===== src/rtl/fpga_pkg.sv =====
// Shared types and sizing helpers for the FPGA fabric blocks.
// Build option FPGA_BLE_FF_EN adds the BLE output flip-flop and its ff_sel config bit.
package fpga_pkg;

   localparam int BLE_K_MIN = 2;
   localparam int BLE_K_MAX = 6;

   typedef enum logic [1:0] {
      UNCFG = 2'd0,
      LOAD  = 2'd1,
      RUN   = 2'd2
   } ble_state_e;

   // Config chain length per BLE: truth table plus the optional ff_sel bit.
   function automatic int cfg_len(input int k);
`ifdef FPGA_BLE_FF_EN
      return (1 << k) + 1;
`else
      return (1 << k);
`endif
   endfunction

endpackage


===== src/rtl/fpga_lut_mux.sv =====
// Pure 2**K:1 lookup mux; the table entry addressed by i_sel drives o_bit.
module fpga_lut_mux #(
   parameter int K = 4
) (
   input  logic [(2**K)-1:0] i_table,
   input  logic [K-1:0]      i_sel,
   output logic              o_bit
);

   assign o_bit = i_table[i_sel];

endmodule


===== src/rtl/fpga_ble.sv =====
// K-input basic logic element: LUT, optional output FF, serial config shift chain.
// Build option FPGA_BLE_FF_EN enables the output flip-flop and the ff_sel config bit.
module fpga_ble
   import fpga_pkg::*;
#(
   parameter int K = 4
) (
   input  logic         clk_i,
   input  logic         reset_ni,
   input  logic         cfg_en_i,
   input  logic         cfg_valid_i,
   input  logic         cfg_bit_i,
   output logic         cfg_ready_o,
   output logic         cfg_valid_o,
   output logic         cfg_bit_o,
   output logic         cfg_done_o,
   input  logic [K-1:0] in_i,
   input  logic         ff_en_i,
   output logic         out_o
);

   localparam int TBL_LEN = 2 ** K;
   localparam int CFG_LEN = cfg_len(K);
   localparam int CNT_W   = $clog2(CFG_LEN + 1);
   localparam logic [CNT_W-1:0] CNT_LAST = CNT_W'(CFG_LEN - 1);
   localparam logic [CNT_W-1:0] CNT_ONE  = CNT_W'(1);

   if (K < BLE_K_MIN || K > BLE_K_MAX) begin : g_k_range
      $error("fpga_ble: K outside supported range");
   end

   ble_state_e         r_state;
   ble_state_e         w_state_nxt;
   logic [CFG_LEN-1:0] r_cfg;
   logic [CNT_W-1:0]   r_cnt;
   logic [CNT_W-1:0]   w_cnt_nxt;
   logic               w_load;
   logic               w_run;
   logic               w_accept;
   logic               w_enter_load;
   logic               w_lut;
   logic               w_out_run;

   assign w_load       = (r_state == LOAD);
   assign w_run        = (r_state == RUN);
   assign w_accept     = cfg_valid_i & w_load;
   assign w_enter_load = cfg_en_i & ~w_load;

   always_ff @(posedge clk_i or negedge reset_ni) begin
      if (!reset_ni) begin
         r_state <= UNCFG;
         r_cnt   <= '0;
      end else begin
         r_state <= w_state_nxt;
         r_cnt   <= w_cnt_nxt;
      end
   end

   // A restart in LOAD still takes the bit presented in the same cycle as bit 1.
   always_comb begin
      w_state_nxt = r_state;
      w_cnt_nxt   = r_cnt;
      case (r_state)
         UNCFG: begin
            if (cfg_en_i) begin
               w_state_nxt = LOAD;
               w_cnt_nxt   = '0;
            end
         end
         LOAD: begin
            if (cfg_en_i) begin
               w_cnt_nxt = w_accept ? CNT_ONE : '0;
            end else if (w_accept) begin
               if (r_cnt == CNT_LAST) begin
                  w_state_nxt = RUN;
                  w_cnt_nxt   = '0;
               end else begin
                  w_cnt_nxt = r_cnt + CNT_ONE;
               end
            end
         end
         RUN: begin
            if (cfg_en_i) begin
               w_state_nxt = LOAD;
               w_cnt_nxt   = '0;
            end
         end
         default: begin
            w_state_nxt = UNCFG;
            w_cnt_nxt   = '0;
         end
      endcase
   end

   always_ff @(posedge clk_i or negedge reset_ni) begin
      if (!reset_ni) begin
         r_cfg <= '0;
      end else if (w_accept) begin
         r_cfg <= {r_cfg[CFG_LEN-2:0], cfg_bit_i};
      end
   end

   fpga_lut_mux #(
      .K(K)
   ) u_lut_mux (
      .i_table(r_cfg[TBL_LEN-1:0]),
      .i_sel  (in_i),
      .o_bit  (w_lut)
   );

`ifdef FPGA_BLE_FF_EN
   logic r_ff;

   // Entering LOAD wipes the FF so a reconfigured BLE never shows a stale registered value.
   always_ff @(posedge clk_i or negedge reset_ni) begin
      if (!reset_ni) begin
         r_ff <= 1'b0;
      end else if (w_enter_load) begin
         r_ff <= 1'b0;
      end else if (w_run && ff_en_i) begin
         r_ff <= w_lut;
      end
   end

   assign w_out_run = r_cfg[TBL_LEN] ? r_ff : w_lut;
`else
   logic w_unused_ff_en;
   assign w_unused_ff_en = ff_en_i;
   assign w_out_run      = w_lut;
`endif

   assign cfg_ready_o = w_load;
   assign cfg_valid_o = w_accept;
   assign cfg_bit_o   = r_cfg[CFG_LEN-1];
   assign cfg_done_o  = w_run;
   assign out_o       = w_run & w_out_run;

endmodule


===== config.mk =====
export PLATFORM = asap7
export DESIGN_NAME = fpga_ble
export DESIGN_NICKNAME = d
export VERILOG_FILES = /design/src/rtl/fpga_pkg.sv /design/src/rtl/fpga_lut_mux.sv /design/src/rtl/fpga_ble.sv
export SDC_FILE = /design/constraint.sdc
export NUM_CORES = 1
export LEC_CHECK = 0
export ABC_AREA = 1
export BUFFER_PORTS_ARGS = -buffer_cell BUFx3_ASAP7_75t_R
export CORE_MARGIN = 1
export CORE_UTILIZATION = 65
export CORNER = BC
export CTS_BUF_LIST = BUFx8_ASAP7_75t_R
export CTS_CLUSTER_SIZE = 28
export DETAILED_ROUTE_END_ITERATION = 8
export PLACE_DENSITY = 0.95
export SLEW_MARGIN = 10
export SYNTH_ARGS = -nofsm -noshare
export SYNTH_HDL_FRONTEND = slang
export SYNTH_SLANG_ARGS = --single-unit

===== constraint.sdc =====
# times in ps, capacitances in fF
create_clock -name clk_i -period 460 [get_ports clk_i]
set_input_delay 46 -clock clk_i [delete_from_list [all_inputs] [get_ports clk_i]]
set_output_delay 46 -clock clk_i [all_outputs]
set_load 0.5 [all_outputs]

## Word level (Yosys, flattened, before mapping)

Index checks and enable logic that the tools add are counted.

| storage, ports and cells | value |
|---|---|
| word-level logic and storage cells | 32 |
| bits of input ports | 10 |
| bits in registers | 23 |

| cells by class | value |
|---|---|
| muxes and demuxes | 13 |
| reduce and logical (&&, ||, !) cells | 4 |
| add/subtract/negate cells | 1 |
| $lt $le $gt $ge | 1 |
| equality and inequality tests | 8 |
| bitwise operators | 2 |

Operators by type and width:

| kind | number |
|---|---|
| $mux W5 | 4 |
| $pmux W5 S2 | 1 |
| $mux W2 | 4 |
| $ne A2 B1 Y1 const B | 3 |
| $add A5 B1 Y5 const B | 1 |
| $eq A5 B4 Y1 const B | 1 |
| $lt A4 B5 Y1 const B | 1 |
| $bmux W1 S4 | 1 |
| $pmux W2 S2 | 1 |
| $reduce_and A4 Y1 | 1 |
| $ne A3 B2 Y1 const B | 1 |
| $and A1 B1 Y1 | 2 |
| $eq A2 B1 Y1 const B | 1 |
| $eq A2 B2 Y1 const B | 1 |
| $logic_not A2 Y1 | 1 |
| $mux W1 | 2 |
| $ne A2 B2 Y1 const B | 1 |
| $reduce_and A2 Y1 | 1 |
| $reduce_or A2 Y1 | 1 |

## Longest topological paths before layout

Gate-level depths: netlist of run 1.

| depth | value |
|---|---|
| depth in word-level cells | 5 |
| gate-level depth with buffers | 7 |
| depth with buffers taken out | 6 |

## Cells and area by module

Synthesis of run 1 repeated with hierarchy kept, for this count alone.

| unflattened totals | value |
|---|---|
| cell total of the unflattened synthesis | 161 |
| area, all modules | 21.010 um^2 |

By module, submodules not included:

| module | cells each | times used | area an instance (um^2) | seq. area each (um^2) |
|---|---|---|---|---|
| fpga_ble | 121 | 1 | 17.219 | 8.719 |
| fpga_lut_mux | 40 | 1 | 3.791 | 0.000 |

## Worst setup path after synthesis of run 1

No wires, ideal clock.

| path | value |
|---|---|
| path type | input-to-output |
| start point | input port in_i[1] |
| end point | output port out_o |
| data arrival time | 125.1 ps |
| data required time | 414.0 ps |
| path buffers | 1 |
| cell stages on the path | 7 |
| setup slack | 288.9 ps |
| path through | BUFx3 INVx1 AOI21x1 AOI21x1 OAI21x1 NAND2x1 AOI21x1 |

| between the ends | value |
|---|---|
| cells in the longest elaborated chain, start to end | 3 |

Ends and longest elaborated chain:

| element | line | RTL |
|---|---|---|
| start: declaration | fpga_ble.sv:17 | `input logic [K-1:0] in_i,` |
| $bmux W1 S4 | fpga_lut_mux.sv:10 | `assign o_bit = i_table[i_sel];` |
| $mux W1 (implied by the code) | fpga_lut_mux.sv:10 |  |
| $and A1 B1 Y1 | fpga_ble.sv:136 | `assign out_o = w_run & w_out_run;` |
| end: declaration | fpga_ble.sv:19 | `output logic out_o` |

Every way passes these cells. The select of a mux whose other input is x is not followed.

## Worst setup path in the final report of run 1

| path | value |
|---|---|
| start point | register r_state[0] |
| end point | output port cfg_valid_o |

| between the ends | value |
|---|---|
| cells in the longest elaborated chain, start to end | 2 |

Ends and longest elaborated chain:

| element | line | RTL |
|---|---|---|
| start: declaration | fpga_ble.sv:32 | `ble_state_e r_state;` |
| start signal: assignment | fpga_ble.sv:54 | `r_state <= w_state_nxt;` |
| $eq A2 B1 Y1 | fpga_ble.sv:44 | `assign w_load = (r_state == LOAD);` |
| $and A1 B1 Y1 | fpga_ble.sv:46 | `assign w_accept = cfg_valid_i & w_load;` |
| end: declaration | fpga_ble.sv:14 | `output logic cfg_valid_o,` |

Every way passes these cells.

==> impl_metrics.json, run 1 <==
{
  "fin_setup_tns_ps": 0,
  "leakagePower_nw": 10.2,
  "path_max_fanout": 33,
  "outcome": "completed",
  "start_util_pct": 66.5,
  "worstMarginPinSlew_ps": 204,
  "grt_pass1_wl_um": 514,
  "rsz0062_at_grt": "false",
  "cts.repair.resized": 0,
  "synth_area_um2": 19.6,
  "place_ws_ps": 213,
  "yosys-top-cells-count": "DFFASRHQNx1, NAND2x1, INVx1, NOR2x1, AOI21x1",
  "stdcell_area_um2": 22.6,
  "async_flop_share_pct": 100,
  "crit_required_ps": 414,
  "synth_top_area_share_pct": 44.5,
  "yosysWarnings": 1,
  "wl_m3_um": 161,
  "syn_to_final_growth_pct": 15.3,
  "multi_input_area_um2": 8.98,
  "cp_top_family": "simple AND/OR/NAND/NOR gates",
  "vias_per_cell": 6.01,
  "ios": 15,
  "placed_cell_area_um2": 22.0,
  "vias": 1292,
  "clock-sinks": 23,
  "die_w_um": 7.49,
  "root_buffer": "BUFx8",
  "synthCells": 142,
  "coreArea_um2": 29.5,
  "synth.area.top_cells": "DFFASRHQNx1, NAND2x1, AOI21x1",
  "route.m4.wl_um": 20,
  "die_h_um": 7.49,
  "cts_tree": "built",
  "die_area_um2": 56.1,
  "synth_cell_type_count": 21,
  "wirelength_m2_um": 103,
  "crit_slowest_cell": "AND3x1",
  "diodes": 0,
  "grt_usage_pct": 6.87,
  "crit_chain": "INVx4 -> AND3x1 -> BUFx3",
  "row_count": 20,
  "hold_path.class": "input port to asynchronous set/reset pin",
  "cts_setup_buffers": 0,
  "drv_slew": 0,
  "drt_wl_total_um": 299,
  "critPathCaptureType": "output pin",
  "seq_area_frac_synth_pct": 44.5,
  "clk_pin_slew_worst_paths_ps": 13,
  "critPathMaxStageDelay_ps": 100,
  "cp.arrival_ps": 241,
  "drt-initial-drc-count": 64,
  "drtAntennaViolNets": 0,
  "cts_buffer_depth": 2,
  "setup_slack_ps": 173,
  "first_global_vias": 1211,
  "htreeDepth": 1,
  "synth_area_leader_cell": "DFFASRHQNx1",
  "p_per_area_nw_per_um2": 8140,
  "max_cap_viol_count": 0,
  "period_minus_slack_ps": 287,
  "setup_viol": 0,
  "portBuffers": 13,
  "dpl.hpwl_um": 218,
  "final_hold_viol_count": 0,
  "drc": 0,
  "register_area_um2": 8.72,
  "ys.flop_type": "DFFASRHQNx1",
  "finClkSkew_ps": 1.04,
  "synth.most_common_cell": "DFFASRHQNx1",
  "wire_per_inst_um": 1.39,
  "gp_congestion": 0.465,
  "cp.buffers_inverters": 2,
  "drive_gt1_share_pct": 25.1,
  "irDropWorstVdd_v": 0.00504,
  "grt-ovfl-total": 0,
  "max_freq_mhz": 3480,
  "relSlewSlack_pct": 36.3,
  "clk_latency_ps": 34,
  "top_layer": "M5",
  "startpoint_type": "register",
  "cts_buffers": 3,
  "path_class": "register to output pin",
  "firstDrtPassIters": 2,
  "grt_max_degree": 34,
  "final_nets": 186,
  "period_share_pct": 62.4,
  "ys_ff_latch": 23,
  "cts_hold_buf": 0,
  "num-fill-cells": 140,
  "syn_avg_cell_area_um2": 0.138
}
==> final timing paths <==
kind,startpoint,endpoint,slack [ps],cells after the start
max,r_state[0]$_DFFE_PN0P_,cfg_valid_o,173,3
min,reset_ni,r_state[0]$_DFFE_PN0P_,14,1
max reg2reg,r_state[0]$_DFFE_PN0P_,r_cfg[4]$_DFFE_PN0P_,234,3
min reg2reg,r_cnt[4]$_DFFE_PN0P_,r_cnt[4]$_DFFE_PN0P_,43,1
max in group asynchronous,reset_ni,r_cfg[4]$_DFFE_PN0P_,434,1
min in group clk_i,cfg_bit_i,r_cfg[0]$_DFFE_PN0P_,23,2
==> worst register-to-register path: stages, from the launching register on <==
cell         delay [ps]
DFFASRHQNx1          55
INVx4                15
AND3x1              100
OA21x2               43
==> metrics by stage <==
stage / utilization, % / power, mW / hold WS, ps / cells
finish: 76.7 / 0.184 / 13.8 / 215
global route: 76.7 / 0.189 / 15.2 / 215
CTS: 76.7 / 0.184 / 15.6 / 215
detailed placement: 74.7 / 0.130 / 43.0 / 211
global placement: 74.7 / 0.129 / 42.8 / 211
floorplan: - / 0.123 / 29.1 / 164
==> report_power, final <==
group / internal (mW) / switching, mW / leakage [nW]
logic: 0.0221 / 0.0250 / 7.08
clock network: 0.0304 / 0.0244 / 0.489
registers: 0.0722 / 0.00986 / 2.65
==> kinds of logic after synthesis <==
group                  count (synthesis)  share of synthesized area (%)
AOI/OAI and AO/OA                     46                           24.9
and+or+nand+nor                       45                           21.0
buffers and inverters                 27                           9.38
DFF                                   23                           44.5
other                                  1                          0.223
==> layout by cell type, fill, tap and decap left out <==
master,synthesis,routed
AND2x2,1,1
AOI21x1,14,14
INVx4,1,1
NAND2x1,19,19
TIEHIx1,1,23
OAI21x1,5,5
OR2x2,1,1
INVx1,18,18
BUFx8,0,3
NOR2x2,3,3
INVx2,2,3
DFFASRHQNx1,23,23
NOR2x1,17,17
AND3x1,4,4
OA21x2,11,11
BUFx3,2,13
OA211x2,1,1
AO21x2,7,7
AO21x1,8,8
==> flip-flops by register name, summed over array words and instances (netlist names) <==
signal,count
r_state,2
r_cfg,16
r_cnt,5
==> final cells by class <==
type	instances	share of cell area (%)
Clock inverter	1	0.258
Inverter	21	4.39
Sequential cell	23	38.6
Timing Repair Buffer	13	5.04
Tie cell	23	4.45
Tap cell	40	5.16
Multi-Input combinational cell	91	39.8
Clock buffer	3	2.32
==> layer usage <==
layer	track usage, %	vias to the layer above
M1	-	491
M6	0	0
M7	0	-
M4	1.81	14
M3	14.4	71
M5	2.81	0
M2	14.5	716
No activity file was read; power rests on OpenSTA's default activity.
==> run 2, diff against run 1 <==
--- a/config.mk
+++ b/config.mk
@@ -8,12 +8,12 @@
 export ABC_AREA = 1
 export BUFFER_PORTS_ARGS = -buffer_cell BUFx3_ASAP7_75t_R
 export CORE_MARGIN = 1
-export CORE_UTILIZATION = 65
+export CORE_UTILIZATION = 60
 export CORNER = BC
 export CTS_BUF_LIST = BUFx8_ASAP7_75t_R
 export CTS_CLUSTER_SIZE = 28
 export DETAILED_ROUTE_END_ITERATION = 8
-export PLACE_DENSITY = 0.95
+export PLACE_DENSITY = 0.9
 export SLEW_MARGIN = 10
 export SYNTH_ARGS = -nofsm -noshare
 export SYNTH_HDL_FRONTEND = slang
==> constraint.sdc (replaced) <==
# times in ps, capacitances in fF
create_clock -name clk_i -period 280 [get_ports clk_i]
set_input_delay 28 -clock clk_i [delete_from_list [all_inputs] [get_ports clk_i]]
set_output_delay 28 -clock clk_i [all_outputs]
set_load 0.5 [all_outputs]
==> impl_metrics.json, run 2 (same netlist as run 1, synthesis figures left out) <==
{
  "num-fill-cells": 160,
  "final_hold_viol_count": 0,
  "grt_usage_pct": 6.67,
  "reg2reg_depth": 5,
  "die_area_um2": 59.5,
  "path_class": "register to output pin",
  "layout_common_cells": "DFFASRHQNx1, TIEHIx1, NAND2x1",
  "critPathMaxStageDelay_ps": 55,
  "setup_viol": 0,
  "wl_m3_um": 150,
  "reg_top3": "r_cfg (16), r_cnt (5), r_state (2)",
  "startpoint_type": "register",
  "irDropWorstVdd_v": 0.0105,
  "finish.utilization_pct": 74.6,
  "drt_wl_total_um": 289,
  "crit_required_ps": 252,
  "worstMarginPinSlew_ps": 85.3,
  "die_w_um": 7.71,
  "die_h_um": 7.71,
  "leakagePower_nw": 10.4,
  "grt_pass1_wl_um": 521,
  "coreArea_um2": 30.6,
  "crit_cells": 3,
  "wirelength_m2_um": 103,
  "htreeDepth": 1,
  "finClkSkew_ps": 1.17,
  "clk_pin_slew_worst_paths_ps": 12,
  "crit_chain": "INVx4 -> AND3x1 -> BUFx3",
  "start_util_pct": 64.0,
  "max_freq_mhz": 4740,
  "diodes": 0,
  "cts_buffer_depth": 2,
  "clock-sinks": 23,
  "path_max_fanout": 13,
  "fin_setup_tns_ps": 0,
  "firstDrtPassIters": 2,
  "vias": 1234,
  "drtAntennaViolNets": 0,
  "largest_reg_flops": 16,
  "drt-initial-drc-count": 13,
  "cts_buffers": 3,
  "multi_input_area_um2": 8.98,
  "relSlewSlack_pct": 73.4,
  "gp_congestion": 0.467,
  "holdPathStages": 2,
  "row_count": 20,
  "period_minus_slack_ps": 211,
  "first_global_vias": 1225,
  "drc": 0,
  "cp.buffers_inverters": 2,
  "cp_top_family": "flip-flops",
  "crit_slowest_cell": "DFFASRHQNx1",
  "ios": 15,
  "final_nets": 189,
  "portBuffers": 13,
  "grt-ovfl-total": 0,
  "grt_max_degree": 24,
  "vias_per_cell": 5.66,
  "drive_gt1_share_pct": 26.4,
  "rsz0062_at_grt": "false",
  "cts.repair.resized": 0,
  "p_per_area_nw_per_um2": 13200,
  "period_share_pct": 75.3,
  "critPathCaptureType": "output pin",
  "drv_slew": 0,
  "cp.arrival_ps": 183,
  "max_cap_viol_count": 0,
  "clk_latency_ps": 34,
  "hold_path.class": "input port to register",
  "syn_to_final_growth_pct": 16.6,
  "wire_per_inst_um": 1.33,
  "root_buffer": "BUFx8",
  "route.m4.wl_um": 24,
  "outcome": "completed",
  "cts_tree": "built",
  "dpl.hpwl_um": 228,
  "top_register": "r_cfg",
  "register_area_um2": 8.72
}
[run 2: changes by cell type in the layout (fill, tap and decap cells not counted), sizes merged]
| cell | before | now |
|---|---|---|
| BUF | 16 | 19 |
[run 2: area by class of cell]
type	instances	share of cell area (%)
inverters	21	4.34
clock buffers	3	2.30
repair buffers	16	6.07
multi-input cells	91	39.3
flip-flops and latches	23	38.2
clock inverters	1	0.255
well taps	40	5.11
tie cells	23	4.41
[run 2: per-layer routing]
layer / GRT usage, % / share of wire, % / vias up
M7: 0 / 0 / -
M1: - / - / 497
M4: 1.75 / 8.3 / 13
M5: 2.36 / 3.8 / 0
M3: 13.7 / 52 / 58
M6: 0 / 0 / 0
M2: 14.8 / 36 / 666
[run 2: what timing repair did]
item,in CTS,in global routing
setup buffers,0,0
hold endpoints to repair,23,0
hold buffers,1,0
[run 2: stage by stage]
| stage | total power [mW] | std cells | hold slack [ps] | worst slack [ps] | area (µm²) |
|---|---|---|---|---|---|
| 5_1_grt | 0.311 | 218 | 4.62 | 66.0 | 22.8 |
| 6_report | 0.300 | 218 | 5.52 | 69.0 | 22.8 |
| 3_5_place_dp | 0.214 | 213 | 32.7 | 92.1 | 22.2 |
| 2_1_floorplan | 0.203 | 164 | 11.1 | 128 | 20.5 |
| 3_3_place_gp | 0.212 | 213 | 32.9 | 94.4 | 22.2 |
| 4_1_cts | 0.303 | 218 | 5.38 | 69.0 | 22.8 |
[run 2: where the power goes]
part           leakage [nW]  internal (mW)  switching [mW]
combinational          7.26         0.0363          0.0408
clock                 0.489         0.0499          0.0386
sequential             2.65          0.119          0.0164
total                  10.4          0.205          0.0957
[run 2: path summary, 6_finish.rpt]
path / startpoint / to / slack, ps
max: r_state[0]$_DFFE_PN0P_ / cfg_valid_o / 69
min: cfg_bit_i / r_cfg[0]$_DFFE_PN0P_ / 6
max reg2reg: r_state[0]$_DFFE_PN0P_ / r_cfg[11]$_DFFE_PN0P_ / 89
min reg2reg: r_cnt[4]$_DFFE_PN0P_ / r_cnt[4]$_DFFE_PN0P_ / 44
max in group asynchronous: reset_ni / r_cnt[1]$_DFFE_PN0P_ / 259
min in group asynchronous: reset_ni / r_cfg[2]$_DFFE_PN0P_ / 9
==> run 3, diff against run 2 <==
--- a/config.mk
+++ b/config.mk
@@ -5,15 +5,15 @@
 export SDC_FILE = /design/constraint.sdc
 export NUM_CORES = 1
 export LEC_CHECK = 0
-export ABC_AREA = 1
+export ABC_AREA = 0
 export BUFFER_PORTS_ARGS = -buffer_cell BUFx3_ASAP7_75t_R
 export CORE_MARGIN = 1
-export CORE_UTILIZATION = 60
+export CORE_UTILIZATION = 54
 export CORNER = BC
 export CTS_BUF_LIST = BUFx8_ASAP7_75t_R
 export CTS_CLUSTER_SIZE = 28
 export DETAILED_ROUTE_END_ITERATION = 8
-export PLACE_DENSITY = 0.9
+export PLACE_DENSITY = 0.87
 export SLEW_MARGIN = 10
 export SYNTH_ARGS = -nofsm -noshare
 export SYNTH_HDL_FRONTEND = slang
==> constraint.sdc (replaced) <==
# times in ps, capacitances in fF
create_clock -name clk_i -period 191 [get_ports clk_i]
set_input_delay 19.1 -clock clk_i [delete_from_list [all_inputs] [get_ports clk_i]]
set_output_delay 19.1 -clock clk_i [all_outputs]
set_load 0.5 [all_outputs]
==> impl_metrics.json, run 3 <==
{
  "synth.area.top_cells": "DFFASRHQNx1, AND2x2, AOI21x1",
  "vias": 1285,
  "period_minus_slack_ps": 200,
  "setup_viol": 1,
  "ios": 15,
  "cts_buffer_depth": 2,
  "drc": 0,
  "violations": "hold timing, setup timing",
  "firstDrtPassIters": 2,
  "p_per_area_nw_per_um2": 19100,
  "fin_setup_tns_ps": -9.26,
  "synthCells": 131,
  "worstMarginPinSlew_ps": 54.6,
  "irDropWorstVdd_v": 0.0141,
  "first_global_vias": 1255,
  "gp_congestion": 0.470,
  "syn_to_final_growth_pct": 23.8,
  "final_nets": 188,
  "die_area_um2": 61.9,
  "crit_required_ps": 172,
  "cts_buffers": 3,
  "drt-initial-drc-count": 11,
  "finClkSkew_ps": 1.25,
  "die_w_um": 7.87,
  "critPathMaxStageDelay_ps": 42,
  "wire_per_inst_um": 1.40,
  "path_max_fanout": 2,
  "rsz0062_at_grt": "true",
  "drt_wl_total_um": 307,
  "synth_top_area_share_pct": 46.9,
  "start_util_pct": 56.2,
  "clk_latency_ps": 35,
  "clk_pin_slew_worst_paths_ps": 14,
  "holdWs_ps": -0.861,
  "top_register": "r_cfg",
  "outcome": "finished with violations",
  "drv_slew": 0,
  "grt_pass1_wl_um": 518,
  "htreeDepth": 1,
  "synth.most_common_cell": "DFFASRHQNx1",
  "crit_cells": 6,
  "largest_reg_flops": 16,
  "dpl.hpwl_um": 225,
  "max_cap_viol_count": 0,
  "path_class": "register to output pin",
  "max_freq_mhz": 4990,
  "cp.buffers_inverters": 1,
  "cts_tree": "built",
  "portBuffers": 13,
  "seq_area_frac_synth_pct": 46.9,
  "synth_area_leader_cell": "DFFASRHQNx1",
  "grt_max_degree": 24,
  "grt-ovfl-total": 0,
  "yosys-top-cells-count": "DFFASRHQNx1, AND2x2, AO21x1, AOI21x1, INVx1",
  "period_share_pct": 105,
  "yosysWarnings": 1,
  "crit_slowest_cell": "DFFASRHQNx1",
  "layout_common_cells": "DFFASRHQNx1, TIEHIx1, BUFx3",
  "final_hold_viol_count": 3,
  "reg_top3": "r_cfg (16), r_cnt (5), r_state (2)",
  "vias_per_cell": 5.87,
  "leakagePower_nw": 12.5,
  "drive_gt1_share_pct": 36.2,
  "coreArea_um2": 33.1,
  "grt_usage_pct": 6.61,
  "die_h_um": 7.87,
  "syn_avg_cell_area_um2": 0.142,
  "root_buffer": "BUFx8",
  "finish.utilization_pct": 69.6,
  "synth_area_um2": 18.6,
  "num-fill-cells": 171,
  "startpoint_type": "register",
  "drtAntennaViolNets": 0,
  "reg2reg_depth": 6,
  "clock-sinks": 23,
  "diodes": 0,
  "cp_top_family": "simple AND/OR/NAND/NOR gates",
  "async_flop_share_pct": 100,
  "cp.arrival_ps": 181,
  "hold_path.class": "input port to asynchronous set/reset pin",
  "setup_slack_ps": -9.26,
  "synth_cell_type_count": 24,
  "ys.flop_type": "DFFASRHQNx1",
  "critPathCaptureType": "output pin",
  "relSlewSlack_pct": 82.9,
  "ys_ff_latch": 23,
  "crit_chain": "AND2x2 -> AO21x1 -> AND3x1 -> OR5x1 -> AOI211x1 -> BUFx3",
  "row_count": 21
}
-- run 3: cell type report --
cell class / count / area, µm² / share of cell area (%)
clock inverter: 1 / 0.0583 / 0.253
multi-input combinational: 88 / 8.66 / 37.6
sequential: 23 / 8.72 / 37.9
inverter: 14 / 0.671 / 2.92
clock buffer: 3 / 0.525 / 2.28
timing repair buffer: 25 / 2.14 / 9.32
tap: 42 / 1.22 / 5.32
tie: 23 / 1.01 / 4.37
-- run 3: logic make-up after synthesis --
family                 Yosys count  synth area share [%]
buffers and inverters           19                  6.27
AOI/OAI and AO/OA               40                  22.8
DFF                             23                  46.9
and+or+nand+nor                 48                  23.8
other                            1                 0.235
-- run 3: path summary, 6_finish.rpt --
check / from / end / slack (ps)
setup / recovery: r_cfg[15]$_DFFE_PN0P_ / out_o / -9
hold / removal: reset_ni / r_cnt[4]$_DFFE_PN0P_ / -0.9
setup reg to reg: r_state[0]$_DFFE_PN0P_ / r_cfg[7]$_DFFE_PN0P_ / 24
hold reg to reg: r_cfg[8]$_DFFE_PN0P_ / r_cfg[8]$_DFFE_PN0P_ / 43
max in group asynchronous: reset_ni / r_cnt[3]$_DFFE_PN0P_ / 178
min in group clk_i: cfg_en_i / r_cnt[1]$_DFFE_PN0P_ / 4
-- run 3: repair_timing --
item                                    in CTS  in global routing
pin swaps                                    3                  0
gates resized for setup                      1                  1
endpoints found under the setup margin       2                  2
setup buffers                                5                  1
hold buffers                                 3                  0
hold endpoints to repair                    27                  0
-- run 3: through the flow --
stage	total power [mW]	cell area [µm²]	instances	worst slack, ps	hold slack [ps]
5_1_grt	0.451	23.0	219	-14.2	1.12
4_1_cts	0.440	22.9	218	-11.4	0.772
6_report	0.439	23.0	219	-9.26	-0.861
3_5_place_dp	0.299	21.7	206	17.6	24.5
3_3_place_gp	0.297	21.7	206	18.5	24.3
2_1_floorplan	0.280	19.6	153	25.8	2.20
-- run 3: layer usage --
| layer | vias up | track usage, % | wire (µm) |
|---|---|---|---|
| M7 | - | 0 | 0 |
| M6 | 0 | 0 | 0 |
| M5 | 0 | 2.81 | 14 |
| M4 | 14 | 1.74 | 26 |
| M3 | 67 | 13.7 | 157 |
| M2 | 706 | 14.3 | 108 |
| M1 | 498 | - | - |
-- run 3: where the power goes --
| group | switching, mW | internal [mW] | total, mW |
|---|---|---|---|
| Combinational | 0.0507 | 0.0572 | 0.108 |
| Sequential | 0.0182 | 0.181 | 0.199 |
| Clock | 0.0588 | 0.0731 | 0.132 |
| Total | 0.128 | 0.311 | 0.439 |
